## src/rtl/port_nic.sv

```systemverilog
// port_nic: endpoint interface for one switch port. A TX FIFO feeds the validtx/acktx handshake and
// an RX FIFO collects flits from validrx/ackrx. Define PORT_NIC_STATS_EN to add 16-bit flit counters.
module port_nic #(
    parameter int DW    = 4,
    parameter int DEPTH = 2
) (
    input  logic          clk_i,
    input  logic          rst_i,
    input  logic          usr_tx_valid_i,
    output logic          usr_tx_ready_o,
    input  logic [2:0]    usr_tx_adr_i,
    input  logic [DW-1:0] usr_tx_dat_i,
    output logic          validtx_o,
    output logic [2:0]    adr_o,
    output logic [DW-1:0] dat_o,
    input  logic          acktx_i,
    input  logic          validrx_i,
    input  logic [DW+2:0] dat_i,
    output logic          ackrx_o,
    output logic          usr_rx_valid_o,
    input  logic          usr_rx_ready_i,
    output logic [2:0]    usr_rx_adr_o,
    output logic [DW-1:0] usr_rx_dat_o
`ifdef PORT_NIC_STATS_EN
    ,
    output logic [15:0]   tx_cnt_o,
    output logic [15:0]   rx_cnt_o
`endif
);

    localparam int N = 2**DEPTH;
    localparam logic [DEPTH:0] C_FULL = {1'b1, {DEPTH{1'b0}}};

    typedef enum logic [1:0] {TX_IDLE = 2'd0, TX_REQ = 2'd1, TX_GAP = 2'd2} tx_state_t;
    typedef enum logic {RX_IDLE = 1'b0, RX_WAIT = 1'b1} rx_state_t;

    // TX FIFO
    logic [DW+2:0]  r_tx_mem [N];
    logic [DEPTH-1:0] r_tx_wp, r_tx_rp;
    logic [DEPTH:0] r_tx_cnt;
    logic           w_tx_full, w_tx_empty, w_tx_push, w_tx_pop;
    logic [DW+2:0]  w_tx_head;

    assign w_tx_full      = (r_tx_cnt == C_FULL);
    assign w_tx_empty     = (r_tx_cnt == '0);
    assign w_tx_push      = usr_tx_valid_i & ~w_tx_full;
    assign w_tx_head      = r_tx_mem[r_tx_rp];
    assign usr_tx_ready_o = ~w_tx_full;

    always_ff @(posedge clk_i) begin
        if (w_tx_push) r_tx_mem[r_tx_wp] <= {usr_tx_adr_i, usr_tx_dat_i};
    end

    always_ff @(posedge clk_i or negedge rst_i) begin
        if (!rst_i) begin
            r_tx_wp  <= '0;
            r_tx_rp  <= '0;
            r_tx_cnt <= '0;
        end else begin
            if (w_tx_push) r_tx_wp <= r_tx_wp + 1'b1;
            if (w_tx_pop)  r_tx_rp <= r_tx_rp + 1'b1;
            case ({w_tx_push, w_tx_pop})
                2'b10:   r_tx_cnt <= r_tx_cnt + 1'b1;
                2'b01:   r_tx_cnt <= r_tx_cnt - 1'b1;
                default: ;
            endcase
        end
    end

    // TX handshake FSM: the gap state forces one idle cycle between flits
    tx_state_t r_tx_state, w_tx_next;

    always_ff @(posedge clk_i or negedge rst_i) begin
        if (!rst_i) r_tx_state <= TX_IDLE;
        else        r_tx_state <= w_tx_next;
    end

    always_comb begin
        w_tx_next = r_tx_state;
        w_tx_pop  = 1'b0;
        case (r_tx_state)
            TX_IDLE: if (!w_tx_empty) w_tx_next = TX_REQ;
            TX_REQ: begin
                if (acktx_i) begin
                    w_tx_pop  = 1'b1;
                    w_tx_next = TX_GAP;
                end
            end
            TX_GAP:  w_tx_next = w_tx_empty ? TX_IDLE : TX_REQ;
            default: w_tx_next = TX_IDLE;
        endcase
    end

    assign validtx_o = (r_tx_state == TX_REQ);
    assign adr_o     = validtx_o ? w_tx_head[DW+2:DW] : '0;
    assign dat_o     = validtx_o ? w_tx_head[DW-1:0]  : '0;

    // RX FIFO
    logic [DW+2:0]  r_rx_mem [N];
    logic [DEPTH-1:0] r_rx_wp, r_rx_rp;
    logic [DEPTH:0] r_rx_cnt;
    logic           w_rx_full, w_rx_empty, w_rx_push, w_rx_pop;
    logic [DW+2:0]  w_rx_head;

    assign w_rx_full      = (r_rx_cnt == C_FULL);
    assign w_rx_empty     = (r_rx_cnt == '0);
    assign w_rx_pop       = ~w_rx_empty & usr_rx_ready_i;
    assign w_rx_head      = r_rx_mem[r_rx_rp];
    assign usr_rx_valid_o = ~w_rx_empty;
    assign usr_rx_adr_o   = w_rx_empty ? '0 : w_rx_head[DW+2:DW];
    assign usr_rx_dat_o   = w_rx_empty ? '0 : w_rx_head[DW-1:0];

    always_ff @(posedge clk_i) begin
        if (w_rx_push) r_rx_mem[r_rx_wp] <= dat_i;
    end

    always_ff @(posedge clk_i or negedge rst_i) begin
        if (!rst_i) begin
            r_rx_wp  <= '0;
            r_rx_rp  <= '0;
            r_rx_cnt <= '0;
        end else begin
            if (w_rx_push) r_rx_wp <= r_rx_wp + 1'b1;
            if (w_rx_pop)  r_rx_rp <= r_rx_rp + 1'b1;
            case ({w_rx_push, w_rx_pop})
                2'b10:   r_rx_cnt <= r_rx_cnt + 1'b1;
                2'b01:   r_rx_cnt <= r_rx_cnt - 1'b1;
                default: ;
            endcase
        end
    end

    // RX FSM: after a capture, wait for validrx to drop so a held flit is not taken twice
    rx_state_t r_rx_state, w_rx_next;
    logic      r_ackrx;

    always_ff @(posedge clk_i or negedge rst_i) begin
        if (!rst_i) begin
            r_rx_state <= RX_IDLE;
            r_ackrx    <= 1'b0;
        end else begin
            r_rx_state <= w_rx_next;
            r_ackrx    <= w_rx_push;
        end
    end

    always_comb begin
        w_rx_next = r_rx_state;
        w_rx_push = 1'b0;
        case (r_rx_state)
            RX_IDLE: begin
                if (validrx_i && !w_rx_full) begin
                    w_rx_push = 1'b1;
                    w_rx_next = RX_WAIT;
                end
            end
            RX_WAIT: if (!validrx_i) w_rx_next = RX_IDLE;
            default: w_rx_next = RX_IDLE;
        endcase
    end

    assign ackrx_o = r_ackrx;

`ifdef PORT_NIC_STATS_EN
    logic [15:0] r_tx_flits, r_rx_flits;

    always_ff @(posedge clk_i or negedge rst_i) begin
        if (!rst_i) begin
            r_tx_flits <= '0;
            r_rx_flits <= '0;
        end else begin
            if (w_tx_pop)  r_tx_flits <= r_tx_flits + 1'b1;
            if (w_rx_push) r_rx_flits <= r_rx_flits + 1'b1;
        end
    end

    assign tx_cnt_o = r_tx_flits;
    assign rx_cnt_o = r_rx_flits;
`endif

endmodule

```

## config.mk

```make
export PLATFORM = ihp-sg13g2
export DESIGN_NAME = port_nic
export DESIGN_NICKNAME = d
export VERILOG_FILES = /design/src/rtl/port_nic.sv
export SDC_FILE = /design/constraint.sdc
export NUM_CORES = 1
export LEC_CHECK = 0
export BUFFER_PORTS_ARGS = -buffer_cell sg13g2_buf_2
export CAP_MARGIN = 30
export CELL_PAD_IN_SITES_DETAIL_PLACEMENT = 0
export CELL_PAD_IN_SITES_GLOBAL_PLACEMENT = 1
export CORE_AREA = 25 25 135 138
export CTS_CLUSTER_SIZE = 7
export DETAILED_ROUTE_END_ITERATION = 7
export DIE_AREA = 0 0 160 163
export PLACE_DENSITY_LB_ADDON = 0.08
export SLEW_MARGIN = 40
export SYNTH_ARGS = -nofsm -noshare
export SYNTH_HDL_FRONTEND = slang
export SYNTH_SLANG_ARGS = --single-unit
```

## constraint.sdc

```tcl
create_clock -name clk_i -period 2.7 [get_ports clk_i]
set_input_delay 0.675 -clock clk_i [delete_from_list [all_inputs] [get_ports clk_i]]
set_output_delay 0.675 -clock clk_i [all_outputs]
set_load 0.01 [all_outputs]
```

== Yosys cells after proc, flatten, opt, wreduce, memory -nomap -nowiden ==
Memories as Yosys holds them, arrays and structs flattened.
Index checks and enable logic that the tools add are counted.
Operators by class
  add/subtract/negate cells: 8
  equality and inequality tests: 10
  mux-type cells: 20
  bitwise logic cells: 5
  reduce and logical (&&, ||, !) cells: 8
Operators by type and width (count)
  $pmux 3 s2: 2
  $mux 1: 10
  $add 2x1->2 const B: 4
  $mux 4: 2
  $add 3x1->3 const B: 2
  $eq 2x1->1 const B: 3
  $eq 2x2->1 const B: 3
  $eq 3x3->1 const B: 2
  $logic_not 3->1: 2
  $mux 3: 2
  $pmux 2 s3: 1
  $sub 3x1->3 const B: 2
  $mux 2: 2
  $reduce_bool 2->1: 2
  $not 1->1: 3
  $and 1x1->1: 2
  $logic_not 2->1: 1
  $ne 2x1->1 const B: 1
  $ne 2x2->1 const B: 1
  $pmux 1 s2: 1
  $reduce_and 2->1: 1
  $logic_and 1x1->1: 1
  $logic_not 1->1: 1
Storage, ports and cells
  register bits after elaboration: 18
  bits in writable memories: 56
  input port bits: 20
  output and inout port bits: 18
  memories kept: 2
Memories
  r_rx_mem: depth 4, bits a word 7, rd ports 1, clocked after memory_dff 0, wr ports 1, RTL line 99  | logic [DW+2:0] r_rx_mem [N];
  r_tx_mem: depth 4, bits a word 7, rd ports 1, clocked after memory_dff 0, wr ports 1, RTL line 38  | logic [DW+2:0] r_tx_mem [N];

== Logic depth before layout (Yosys ltp) ==
Gate-level depths: netlist (run 1).
  depth in word-level cells: 7
  mapped depth: 6

== Worst setup path before layout (run 1) ==
No wires, ideal clock.
  path type: in2reg
  from: in validrx_i
  to: mem r_rx_mem[3][0] (netlist bit)
  setup time: 0.122 ns
  arrival: 1.262 ns
  data required time: 2.578 ns
  setup slack: 1.316 ns
  stages: 5
  cell sequence: nand2b_2 > a21oi_2 > and3_1 > buf_8 > mux2_1
Between the ends
  word-level cells in the longest chain between the ends: 5
RTL lines
  start, declared: RTL line 17  | input logic validrx_i,
  $logic_and 1x1->1: RTL line 152  | if (validrx_i && !w_rx_full) begin
  $mux 1: RTL line 152
  $mux 1: RTL line 150  | case (r_rx_state)
  net w_rx_push: RTL line 102  | logic w_rx_full, w_rx_empty, w_rx_push, w_rx_pop;
  $mux 1: RTL line 114  | if (w_rx_push) r_rx_mem[r_rx_wp] <= dat_i;
  $mux 1 (not written as such): RTL line 114
  end, declared: RTL line 99
The timed path passes the listed nets, and every way through them passes these cells.

== Final worst setup path (run 1) ==
  from: reg r_rx_rp[0]
  to: out usr_rx_adr_o[0]
Between the ends
  word-level cells in the longest chain between the ends: 2
RTL lines
  start, declared: RTL line 100  | logic [DEPTH-1:0] r_rx_wp, r_rx_rp;
  start signal, assigned: RTL line 124  | if (w_rx_pop) r_rx_rp <= r_rx_rp + 1'b1;
  $mem_v2 4x7
  $mux 3: RTL line 110  | assign usr_rx_adr_o = w_rx_empty ? '0 : w_rx_head[DW+2:DW];
  end, declared: RTL line 22  | output logic [2:0] usr_rx_adr_o,
Every way passes these cells.

==> impl_results.rst, run 1 <==
.. list-table::
   :header-rows: 1

   * - Metric
     - Value
   * - Root cell of the clock tree
     - sg13g2_buf_4
   * - Detailed-routed wire length on Metal3
     - 3770 um
   * - Number of slew-limit violations in the final report
     - 0
   * - Synthesized netlist cell count
     - 244
   * - Final Hold Fails
     - 0
   * - Crit-path max cell delay
     - 340 ps
   * - Clk Latency, worst-skew pair
     - 330 ps
   * - Total of cells resized after clock tree synthesis
     - 0
   * - Outcome
     - finished with violations
   * - Total detailed-routing wirelength
     - 9080 um
   * - Clock tree from TritonCTS
     - built
   * - Tap Count
     - 0
   * - Failing checks
     - fanout limit
   * - Fill count
     - 575
   * - Setup repair after global routing missed its margin
     - no
   * - Clock input transition at the sequential cells of the worst setup and hold paths
     - 30 ps
   * - Vias per cell
     - 5.41
   * - Wire length of the first global-routing pass
     - 14300 um
   * - ANT nets after route
     - 0
   * - Die Area
     - 0.0261 sq mm
   * - Final period utilization
     - 75.2%
   * - Routed wire length on Metal4
     - 9 um
   * - Post-DP HPWL
     - 6730 um
   * - Global-route total usage across every layer
     - 5.06%
   * - Metal4 usage in global routing
     - 0%
   * - Transition time at the pin with the least slew margin
     - 480 ps
   * - Routed wirelength normalized by instance count
     - 25.6 um
   * - 1st-pass router iterations
     - 4
   * - Num ports
     - 38
   * - Standard cell core area
     - 0.0120 sq mm
   * - Initial antenna violation count
     - 0
   * - Cell area after layout
     - 0.00731 sq mm
   * - Most used DFF post-synth
     - sg13g2_dfrbpq_1
   * - Synth Register Bits
     - 74
   * - Worst-path maximum fanout
     - 8
   * - Maximum number of pins on one net before global-route repair
     - 17
   * - Vias in the first global route
     - 2122
   * - Unique masters post-synth
     - 33
   * - Critical path's slowest cell
     - sg13g2_buf_1
   * - Detailed router's first-iteration violation count
     - 76
   * - Core Rows
     - 29
   * - Share of final-layout standard cells stronger than drive strength 1
     - 18.1%
   * - Final clock skew
     - 2.47 ps
   * - GRT Metal3 Usage
     - 7.55%
   * - Layer with the highest usage
     - Metal2
   * - Synthesis warning total
     - 1
   * - Detailed-route via count
     - 1916
   * - DRT Metal2 WL
     - 5300 um
   * - Worst slew margin
     - 80.9%
   * - Deepest level of the CTS H-tree
     - 4
   * - CP Capture Type
     - primary output
   * - Critical path startpoint category
     - flop
   * - Largest cells by area after synthesis
     - sg13g2_dfrbpq_1, sg13g2_mux2_1, sg13g2_mux4_1
   * - Crit path cell chain
     - buf_1, mux4_1, nor2b_1, buf_2
   * - Syn Std Cell Area
     - 0.00631 sq mm
   * - Sink count of the clock tree
     - 74
   * - Final number of setup-violating endpoints
     - 0
   * - Final GP Congestion
     - 0.490
   * - Number of maximum-capacitance constraint violations
     - 0
   * - Die X-Extent
     - 160 um
   * - Syn Area/Cell
     - 25.8 sq um
   * - Combined buffer and inverter count along the critical path
     - 2
   * - Share of the yosys chip area belonging to registers
     - 57.5%
   * - Total negative slack for setup checks
     - 0 ps
   * - WP data arrival
     - 1360 ps
   * - Number of nets in the layout
     - 370
   * - Area leader, netlist
     - sg13g2_dfrbpq_1
   * - CTS Hold Bufs
     - 0
   * - Die height
     - 163 um
   * - Number of antenna cells inserted
     - 0
   * - Pins over their fanout limit
     - 1
   * - Max frequency
     - 492 MHz
   * - TritonCTS Buffers
     - 17
   * - Top-area cell type share of the netlist area
     - 57.5%
   * - Initial standard-cell utilization of the core
     - 52.6%
   * - Pleak
     - 344 nW
   * - Post-place instance area
     - 0.00689 sq mm
   * - Kind of cell with the highest combined delay on the critical path
     - buffers and inverters
   * - Number of buffers between clock root and the deepest sink
     - 2
   * - # DRC
     - 0
   * - Post-route minimum period
     - 2030 ps
   * - Worst hold margin
     - 308 ps
   * - Final global-route overflow total
     - 0
   * - Required arrival time at the worst endpoint
     - 2030 ps
   * - Path class of the lowest-slack min-delay path
     - flop to flop
   * - Pwr dens
     - 602 mW/mm^2
   * - Grt Metal2 use
     - 13.4%
   * - Area delta synth->final
     - 15.9%
   * - Critical path start-end classification
     - flop to primary output
   * - # Post-CTS Setup Buffers
     - 0
   * - Input/output buffers
     - 37
   * - Highest ir drop seen on vdd
     - 4.77 mV
==> state kept, by name (all words and copies together) (netlist names), 2 cells and up <==
signal and flops:
r_tx_mem 28, r_tx_wp 2, r_rx_rp 2, r_tx_cnt 3
r_rx_cnt 3, r_rx_wp 2, r_tx_rp 2, r_rx_mem 28
r_tx_state 2
==> placed cells by master (no fill, tap or decap) <==
cell type / instances
sg13g2_and3_1: 4
sg13g2_xor2_1: 3
sg13g2_a221oi_1: 2
sg13g2_nand3b_1: 5
sg13g2_nor3_1: 4
sg13g2_buf_4: 1
sg13g2_dfrbpq_1: 74
sg13g2_nand3_1: 2
sg13g2_nor3_2: 1
sg13g2_buf_1: 8
sg13g2_tiehi: 56
sg13g2_nor2_1: 4
sg13g2_nor2b_1: 11
sg13g2_a21oi_1: 4
sg13g2_nand2_2: 2
sg13g2_mux4_1: 14
sg13g2_nand2_1: 6
sg13g2_o21ai_1: 3
sg13g2_nor2_2: 2
sg13g2_and2_1: 9
sg13g2_nand2b_1: 3
sg13g2_mux2_1: 56
sg13g2_inv_1: 10
sg13g2_mux2_2: 2
sg13g2_a21oi_2: 2
sg13g2_nor4_1: 1
sg13g2_buf_2: 37
sg13g2_nand2b_2: 1
sg13g2_or2_1: 2
sg13g2_xnor2_1: 8
sg13g2_and4_1: 1
sg13g2_buf_8: 16
==> where the power goes <==
part,switching (mW),internal [mW]
registers,0.255,2.21
logic,0.408,0.787
clock network,0.284,0.453
==> Yosys cell counts, types with 5 or more instances <==
cell / instances
sg13g2_and2_1: 9
sg13g2_dfrbpq_1: 74
sg13g2_mux2_1: 56
sg13g2_mux4_1: 14
sg13g2_nand2_1: 6
sg13g2_nand3b_1: 5
sg13g2_nor2b_1: 11
sg13g2_xnor2_1: 8
==> worst paths after layout <==
kind	to	from	cells past startpoint	slack, ps
min in group asynchronous	r_rx_wp[0]$_DFFE_PN0P_	rst_i	1	530
worst max-delay path	usr_rx_adr_o[0]	r_rx_rp[0]$_DFFE_PN0P_	4	670
worst min register to register	r_tx_state[0]$_DFFE_PN0P_	r_tx_state[0]$_DFFE_PN0P_	1	310
max in group asynchronous	r_tx_rp[0]$_DFFE_PN0P_	rst_i	3	1610
worst max register to register	r_rx_mem[1][0]$_DFFE_PP_	r_rx_cnt[0]$_DFFE_PN0P_	4	1340
worst min-delay path	r_tx_state[0]$_DFFE_PN0P_	r_tx_state[0]$_DFFE_PN0P_	1	310
==> cells by family after synthesis <==
group / after synthesis / synth area share (%)
other cells: 1 / 0.115
xor+xnor: 11 / 2.53
mux: 72 / 25.2
flops: 74 / 57.5
buf+inv: 17 / 3.74
simple gates: 58 / 9.00
compound gates: 11 / 1.93
==> layer usage <==
metal,vias to the layer above,part of all wire (%)
Metal1,1105,-
Metal4,0,0.099
Metal5,-,0
Metal2,809,58
Metal3,2,42
==> worst reg2reg max path: cells and delay by family (launching register included) <==
family / cells / stage delay, ps
DFF: 1 / 280
and+or+nand+nor: 2 / 550
muxes: 1 / 230
AOI/OAI and AO/OA: 1 / 180
==> final cells by class <==
| class | count | area (sq um) | share of cell area, % |
|---|---|---|---|
| sequential | 74 | 3630 | 49.6 |
| multi-input combinational | 152 | 2440 | 33.4 |
| tie | 56 | 406 | 5.56 |
| timing repair buffer | 45 | 394 | 5.39 |
| clock buffer | 17 | 392 | 5.36 |
| clock inverter | 6 | 32.7 | 0.447 |
| inverter | 4 | 21.8 | 0.298 |
==> stage by stage <==
stage / utilization (%) / std cells / worst slack [ps] / total power, mW
after global placement: 57.4 / 331 / 871 / 3.69
after CTS: 60.9 / 354 / 635 / 4.46
after global routing: 60.9 / 354 / 566 / 4.64
after floorplan: - / 299 / 1320 / 3.41
after detailed placement: 57.4 / 331 / 864 / 3.71
final: 60.9 / 354 / 669 / 4.40
Power figures use the tool's default switching activity.
==> run 2, diff against run 1 <==
CORE_AREA = 25 25 139 142   (was 25 25 135 138)
DIE_AREA = 0 0 164 167   (was 0 0 160 163)
clock period = 1.92 ns   (was 2.7 ns; I/O delays follow)
==> run 2 against run 1 <==
The flow still finishes with violations (fanout limit). Non-clock buffer count rose by 5. Critical path depth fell by 1. Count of clock-buffer cells in the layout did not move. Clock power rose by 41%. Combinational power rose by 39%. Cell area rose by 0.52%. Sequential power rose by 43%. Global-route usage fell by 0.12 points. Sequential share of layout area fell by 0.26 points. First-iteration DRC count fell by 13%.
==> impl_results.rst, run 2 (same netlist as run 1, synthesis figures left out) <==
.. list-table::
   :header-rows: 1

   * - Metric
     - Value
   * - Tap Count
     - 0
   * - Detailed router's first-iteration violation count
     - 66
   * - Clk Latency, worst-skew pair
     - 330 ps
   * - Number of antenna cells inserted
     - 0
   * - Sink count of the clock tree
     - 74
   * - Clock tree from TritonCTS
     - built
   * - Die X-Extent
     - 164 um
   * - Vias in the first global route
     - 2251
   * - Root cell of the clock tree
     - sg13g2_buf_4
   * - Pleak
     - 387 nW
   * - ANT nets after route
     - 0
   * - Final Hold Fails
     - 0
   * - Share of final-layout standard cells stronger than drive strength 1
     - 18.1%
   * - # DRC
     - 0
   * - Placed instance count
     - 336
   * - Required arrival time at the worst endpoint
     - 1440 ps
   * - Total of cells resized after clock tree synthesis
     - 0
   * - Most common library cell in the layout ignoring fill and taps
     - sg13g2_dfrbpq_1
   * - Post-route minimum period
     - 1750 ps
   * - Worst-path maximum fanout
     - 8
   * - Worst r2r src
     - r_rx_cnt[0]$_DFFE_PN0P_
   * - Die height
     - 167 um
   * - Final global-route overflow total
     - 0
   * - Top library cells by usage in the layout, fill and taps aside
     - sg13g2_dfrbpq_1, sg13g2_mux2_1, sg13g2_tiehi
   * - Number of slew-limit violations in the final report
     - 0
   * - Pwr dens
     - 845 mW/mm^2
   * - Maximum number of pins on one net before global-route repair
     - 17
   * - Standard cell core area
     - 0.0128 sq mm
   * - Clock input transition at the sequential cells of the worst setup and hold paths
     - 30 ps
   * - # Post-CTS Setup Buffers
     - 0
   * - Number of nets in the layout
     - 375
   * - Initial standard-cell utilization of the core
     - 49.1%
   * - Transition time at the pin with the least slew margin
     - 406 ps
   * - Area delta synth->final
     - 16.5%
   * - Total negative slack for setup checks
     - 0 ps
   * - CTS Hold Bufs
     - 0
   * - Destination of the critical timing path
     - usr_rx_adr_o[1]
   * - Number of buffers between clock root and the deepest sink
     - 2
   * - Num ports
     - 38
   * - Initial antenna violation count
     - 0
   * - Failing checks
     - fanout limit
   * - CP Capture Type
     - primary output
   * - Detailed-route via count
     - 1999
   * - Critical path startpoint category
     - flop
   * - Vias per cell
     - 5.57
   * - CP startpoint
     - r_rx_rp[0]$_DFFE_PN0P_
   * - Top routing layer in use
     - Metal4
   * - Global-route total usage across every layer
     - 4.94%
   * - Routed wire length on Metal4
     - 3 um
   * - Path class of the lowest-slack min-delay path
     - flop to flop
   * - Final GP Congestion
     - 0.492
   * - Final clock skew
     - 1.87 ps
   * - Final period utilization
     - 91.1%
   * - WP data arrival
     - 1270 ps
   * - 1st-pass router iterations
     - 5
   * - Routed wirelength normalized by instance count
     - 25.6 um
   * - Highest ir drop seen on vdd
     - 4.73 mV
   * - Wire length of the first global-routing pass
     - 14800 um
   * - Deepest level of the CTS H-tree
     - 4
   * - Core Rows
     - 30
   * - Total detailed-routing wirelength
     - 9190 um
   * - Critical path start-end classification
     - flop to primary output
   * - Setup repair after global routing missed its margin
     - no
   * - Detailed-routed wire length on Metal3
     - 4160 um
   * - Outcome
     - finished with violations
   * - Max frequency
     - 572 MHz
   * - Input/output buffers
     - 37
   * - DRT Metal2 WL
     - 5030 um
   * - Registers with the highest flip-flop counts
     - r_rx_mem x28, r_tx_mem x28
   * - Cell count of the worst reg-to-reg path
     - 5
   * - Pins over their fanout limit
     - 1
   * - End of the worst register-to-register path
     - r_rx_mem[1][1]$_DFFE_PP_
   * - Worst slew margin
     - 83.8%
   * - TritonCTS Buffers
     - 17
   * - Non-filler cells, final
     - 359
   * - Die Area
     - 0.0274 sq mm
   * - Final number of setup-violating endpoints
     - 0
   * - Post-DP HPWL
     - 6730 um
   * - Slack of the worst reg-to-reg path
     - 700 ps
   * - Number of maximum-capacitance constraint violations
     - 0
run 2: cell types whose count changed in the layout (fill, tap and decap cells not counted):
cell	previous run	this run
sg13g2_buf_2	37	38
sg13g2_buf_1	8	12
run 2: metrics by stage:
stage	area (sq um)	power [mW]	utilization (%)	hold WS, ps	setup slack [ps]
2_1_floorplan	6710	4.80	-	268	731
3_3_place_gp	6920	5.21	53.9	282	474
3_5_place_dp	6920	5.23	53.9	296	462
4_1_cts	7350	6.29	57.2	298	132
5_1_grt	7350	6.56	57.2	284	54.0
6_report	7350	6.21	57.2	299	171
run 2: cell type report:
cell class,instances,area [sq um]
repair buffers,50,432
inverters,4,21.8
clock inverters,6,32.7
flip-flops and latches,74,3630
tie cells,56,406
clock buffers,17,392
multi-input cells,152,2440
fillers,673,5500
run 2: where the power goes:
group	switching, mW	internal [mW]	total (mW)
Sequential	0.407	3.11	3.52
Clock	0.404	0.636	1.04
Combinational	0.535	1.11	1.65
run 2: worst min-delay path by stage:
| stage | start | endpoint | slack [ps] | cells past startpoint |
|---|---|---|---|---|
| after floorplan | r_tx_state[0]$_DFFE_PN0P_ | r_tx_state[0]$_DFFE_PN0P_ | 270 | 1 |
| after global placement | r_tx_state[0]$_DFFE_PN0P_ | r_tx_state[0]$_DFFE_PN0P_ | 280 | 1 |
| after detailed placement | r_tx_state[0]$_DFFE_PN0P_ | r_tx_state[0]$_DFFE_PN0P_ | 300 | 1 |
| after CTS | rst_i | r_rx_state$_DFF_PN0_ | 300 | 1 |
| after global routing | rst_i | r_rx_state$_DFF_PN0_ | 280 | 1 |
| final | r_tx_state[0]$_DFFE_PN0P_ | r_tx_state[0]$_DFFE_PN0P_ | 300 | 1 |
run 2: worst max-delay path, stage by stage (launching register included):
cell	delay, ps
sg13g2_dfrbpq_1	430
sg13g2_mux4_1	320
sg13g2_nor2b_1	80
sg13g2_buf_2	100
run 2: routing by layer:
| layer | GRT usage, % | up-vias |
|---|---|---|
| Metal1 | - | 1113 |
| Metal2 | 12.1 | 884 |
| Metal4 | 0 | 0 |
| Metal3 | 8.04 | 2 |
| Metal5 | 0 | - |
==> run 3, diff against run 2 <==
CORE_AREA = 25 25 129 153   (was 25 25 139 142)
DIE_AREA = 0 0 154 178   (was 0 0 164 167)
GPL_TIMING_DRIVEN = 0   (was not set)
==> run 3 against run 2 <==
Power increased by 2.0%. Non-clock buffer count increased by 8. Die area about the same. The flow still finishes with violations (fanout limit). Largest power group unchanged. Routed wire length increased by 3.6%. Critical path type unchanged.
==> impl_results.rst, run 3 (same netlist as run 1, synthesis figures left out) <==
.. list-table::
   :header-rows: 1

   * - Metric
     - Value
   * - Outcome
     - finished with violations
   * - Failing checks
     - fanout limit
   * - Top library cells by usage in the layout, fill and taps aside
     - sg13g2_dfrbpq_1, sg13g2_mux2_1, sg13g2_tiehi
   * - Crit-path max cell delay
     - 280 ps
   * - Critical path start-end classification
     - flop to primary output
   * - Die X-Extent
     - 154 um
   * - Maximum number of pins on one net before global-route repair
     - 17
   * - Switching portion of total power
     - 21.6%
   * - Initial antenna violation count
     - 0
   * - Vias per cell
     - 5.52
   * - Global-route total usage across every layer
     - 5.05%
   * - Number of slew-limit violations in the final report
     - 0
   * - Worst hold margin
     - 302 ps
   * - Worst slew margin
     - 88.3%
   * - Post-layout worst setup margin
     - 186 ps
   * - Combined buffer and inverter count along the critical path
     - 3
   * - Sink count of the clock tree
     - 74
   * - Tap Count
     - 0
   * - TritonCTS Buffers
     - 17
   * - Routed wire length on Metal4
     - 55 um
   * - Post-place instance area
     - 0.00710 sq mm
   * - CP startpoint
     - r_rx_rp[0]$_DFFE_PN0P_
   * - Path class of the lowest-slack min-delay path
     - flop to flop
   * - Number of maximum-capacitance constraint violations
     - 0
   * - Registers with the highest flip-flop counts
     - r_rx_mem x28, r_tx_mem x28
   * - Fill count
     - 641
   * - Placed instance count
     - 344
   * - Worst-path maximum fanout
     - 8
   * - Number of buffers between clock root and the deepest sink
     - 2
   * - Input/output buffers
     - 37
   * - Pins over their fanout limit
     - 1
   * - Power spent charging and discharging nets
     - 1.37 mW
   * - Share of final-layout standard cells stronger than drive strength 1
     - 20.7%
   * - Required arrival time at the worst endpoint
     - 1440 ps
   * - WP data arrival
     - 1250 ps
   * - Vias in the first global route
     - 2264
   * - Placement-stage worst setup slack
     - 357 ps
   * - DRT Metal2 WL
     - 5510 um
   * - Routed wirelength normalized by instance count
     - 26.0 um
   * - Clock tree from TritonCTS
     - built
   * - Footprint of the multi-input gates
     - 0.00244 sq mm
   * - Final clock skew
     - 3.48 ps
   * - Total detailed-routing wirelength
     - 9520 um
   * - Crit path cell chain
     - buf_2, buf_2, mux4_1, nor2b_1, buf_2
   * - Combinational fraction of design power
     - 30.0%
   * - # Post-CTS Setup Buffers
     - 0
   * - Number of nets in the layout
     - 383
   * - Share of power burned in the clock network
     - 16.3%
   * - Pleak
     - 389 nW
   * - Non-filler cells, final
     - 367
   * - Clock input transition at the sequential cells of the worst setup and hold paths
     - 30 ps
   * - 1st-pass router iterations
     - 4
   * - Deepest level of the CTS H-tree
     - 4
   * - Final global-route overflow total
     - 0
   * - Final GP Congestion
     - 0.492
   * - Final number of setup-violating endpoints
     - 0
   * - Area delta synth->final
     - 19.4%
   * - Post-DP HPWL
     - 7060 um
   * - Post-route minimum period
     - 1730 ps
   * - Number of antenna cells inserted
     - 0
   * - # DRC
     - 0
   * - ANT nets after route
     - 0
   * - Cell area after layout
     - 0.00753 sq mm
   * - Max frequency
     - 577 MHz
   * - Kind of cell with the highest combined delay on the critical path
     - buffers and inverters
   * - Standard cell core area
     - 0.0129 sq mm
   * - Pwr dens
     - 841 mW/mm^2
   * - Most common library cell in the layout ignoring fill and taps
     - sg13g2_dfrbpq_1
   * - Critical path startpoint category
     - flop
   * - CP Capture Type
     - primary output
   * - Detailed router's first-iteration violation count
     - 52
   * - Die height
     - 178 um
   * - Share of power burned in registers
     - 53.6%
   * - Wire length of the first global-routing pass
     - 15000 um
   * - Final period utilization
     - 90.3%
   * - Critical path's slowest cell
     - sg13g2_mux4_1
   * - Detailed-route via count
     - 2025
   * - Cell repeated most along the worst path
     - sg13g2_buf_2
   * - Total negative slack for setup checks
     - 0 ps
   * - Highest ir drop seen on vdd
     - 5.70 mV
   * - Core Rows
     - 33
   * - Worst r2r src
     - r_tx_cnt[0]$_DFFE_PN0P_
   * - Die Area
     - 0.0274 sq mm
   * - Transition time at the pin with the least slew margin
     - 293 ps
   * - Start point of the worst hold path
     - r_tx_state[0]$_DFFE_PN0P_
   * - Clk Latency, worst-skew pair
     - 330 ps
   * - Num ports
     - 38
   * - Detailed-routed wire length on Metal3
     - 3960 um
   * - Root cell of the clock tree
     - sg13g2_buf_4
   * - Initial standard-cell utilization of the core
     - 49.0%
   * - Flip-flop and latch area
     - 0.00363 sq mm
   * - Setup repair after global routing missed its margin
     - no
   * - Final Hold Fails
     - 0
   * - Cell Int Power
     - 4.96 mW
[run 3: final cells by class]
class / count / share of cell area [%]
plain buffers: 13 / 2.84
clock buffers: 17 / 5.21
clock inverters: 6 / 0.434
inverters: 4 / 0.289
multi-input cells: 152 / 32.4
flip-flops and latches: 74 / 48.2
tie cells: 56 / 5.40
repair buffers: 45 / 5.28
[run 3: power groups by stage]
stage                     Combinational [mW]  Sequential (mW)  Clock (mW)
after detailed placement                1.94             3.42           0
final                                   1.90             3.40        1.03
after global placement                  1.88             3.41           0
after global routing                    2.08             3.46        1.13
after CTS                               1.95             3.40        1.07
after floorplan                         1.47             3.33           0
[run 3: worst reg2reg max path, delay by kind of cell, from the launching register on]
family / cells / stage delay, ps
buffers and inverters: 3 / 310
AND/OR/NAND/NOR: 2 / 260
flip-flops: 1 / 190
AO/OA/AOI/OAI: 1 / 170
multiplexers: 1 / 160
[run 3: final timing paths]
| check | end | slack (ps) | cells past startpoint |
|---|---|---|---|
| min in group asynchronous | r_tx_state[0]$_DFFE_PN0P_ | 360 | 1 |
| worst min register to register | r_tx_state[0]$_DFFE_PN0P_ | 300 | 1 |
| worst max-delay path | usr_rx_adr_o[0] | 190 | 5 |
| worst max register to register | r_tx_mem[3][4]$_DFFE_PP_ | 720 | 7 |
| max in group asynchronous | r_rx_rp[1]$_DFFE_PN0P_ | 1260 | 2 |
| worst min-delay path | r_tx_state[0]$_DFFE_PN0P_ | 300 | 1 |
[run 3: repair_timing]
item,in CTS,in global routing
cloned,0,0
hold buffers,0,0
setup endpoints to repair,1,6
gates resized for setup,1,1
[run 3: layer usage]
metal	vias to the layer above	part of all wire [%]	GRT usage (%)
Metal3	18	42	7.55
Metal2	877	58	13.4
Metal4	0	0.58	0
Metal1	1130	-	-
Metal5	-	0	0
[run 3: metrics by stage]
step | power (mW) | util (%)
after detailed placement | 5.36 | 55.2
after global routing | 6.68 | 58.5
after global placement | 5.29 | 54.7
after floorplan | 4.80 | -
final | 6.33 | 58.5
after CTS | 6.42 | 58.5
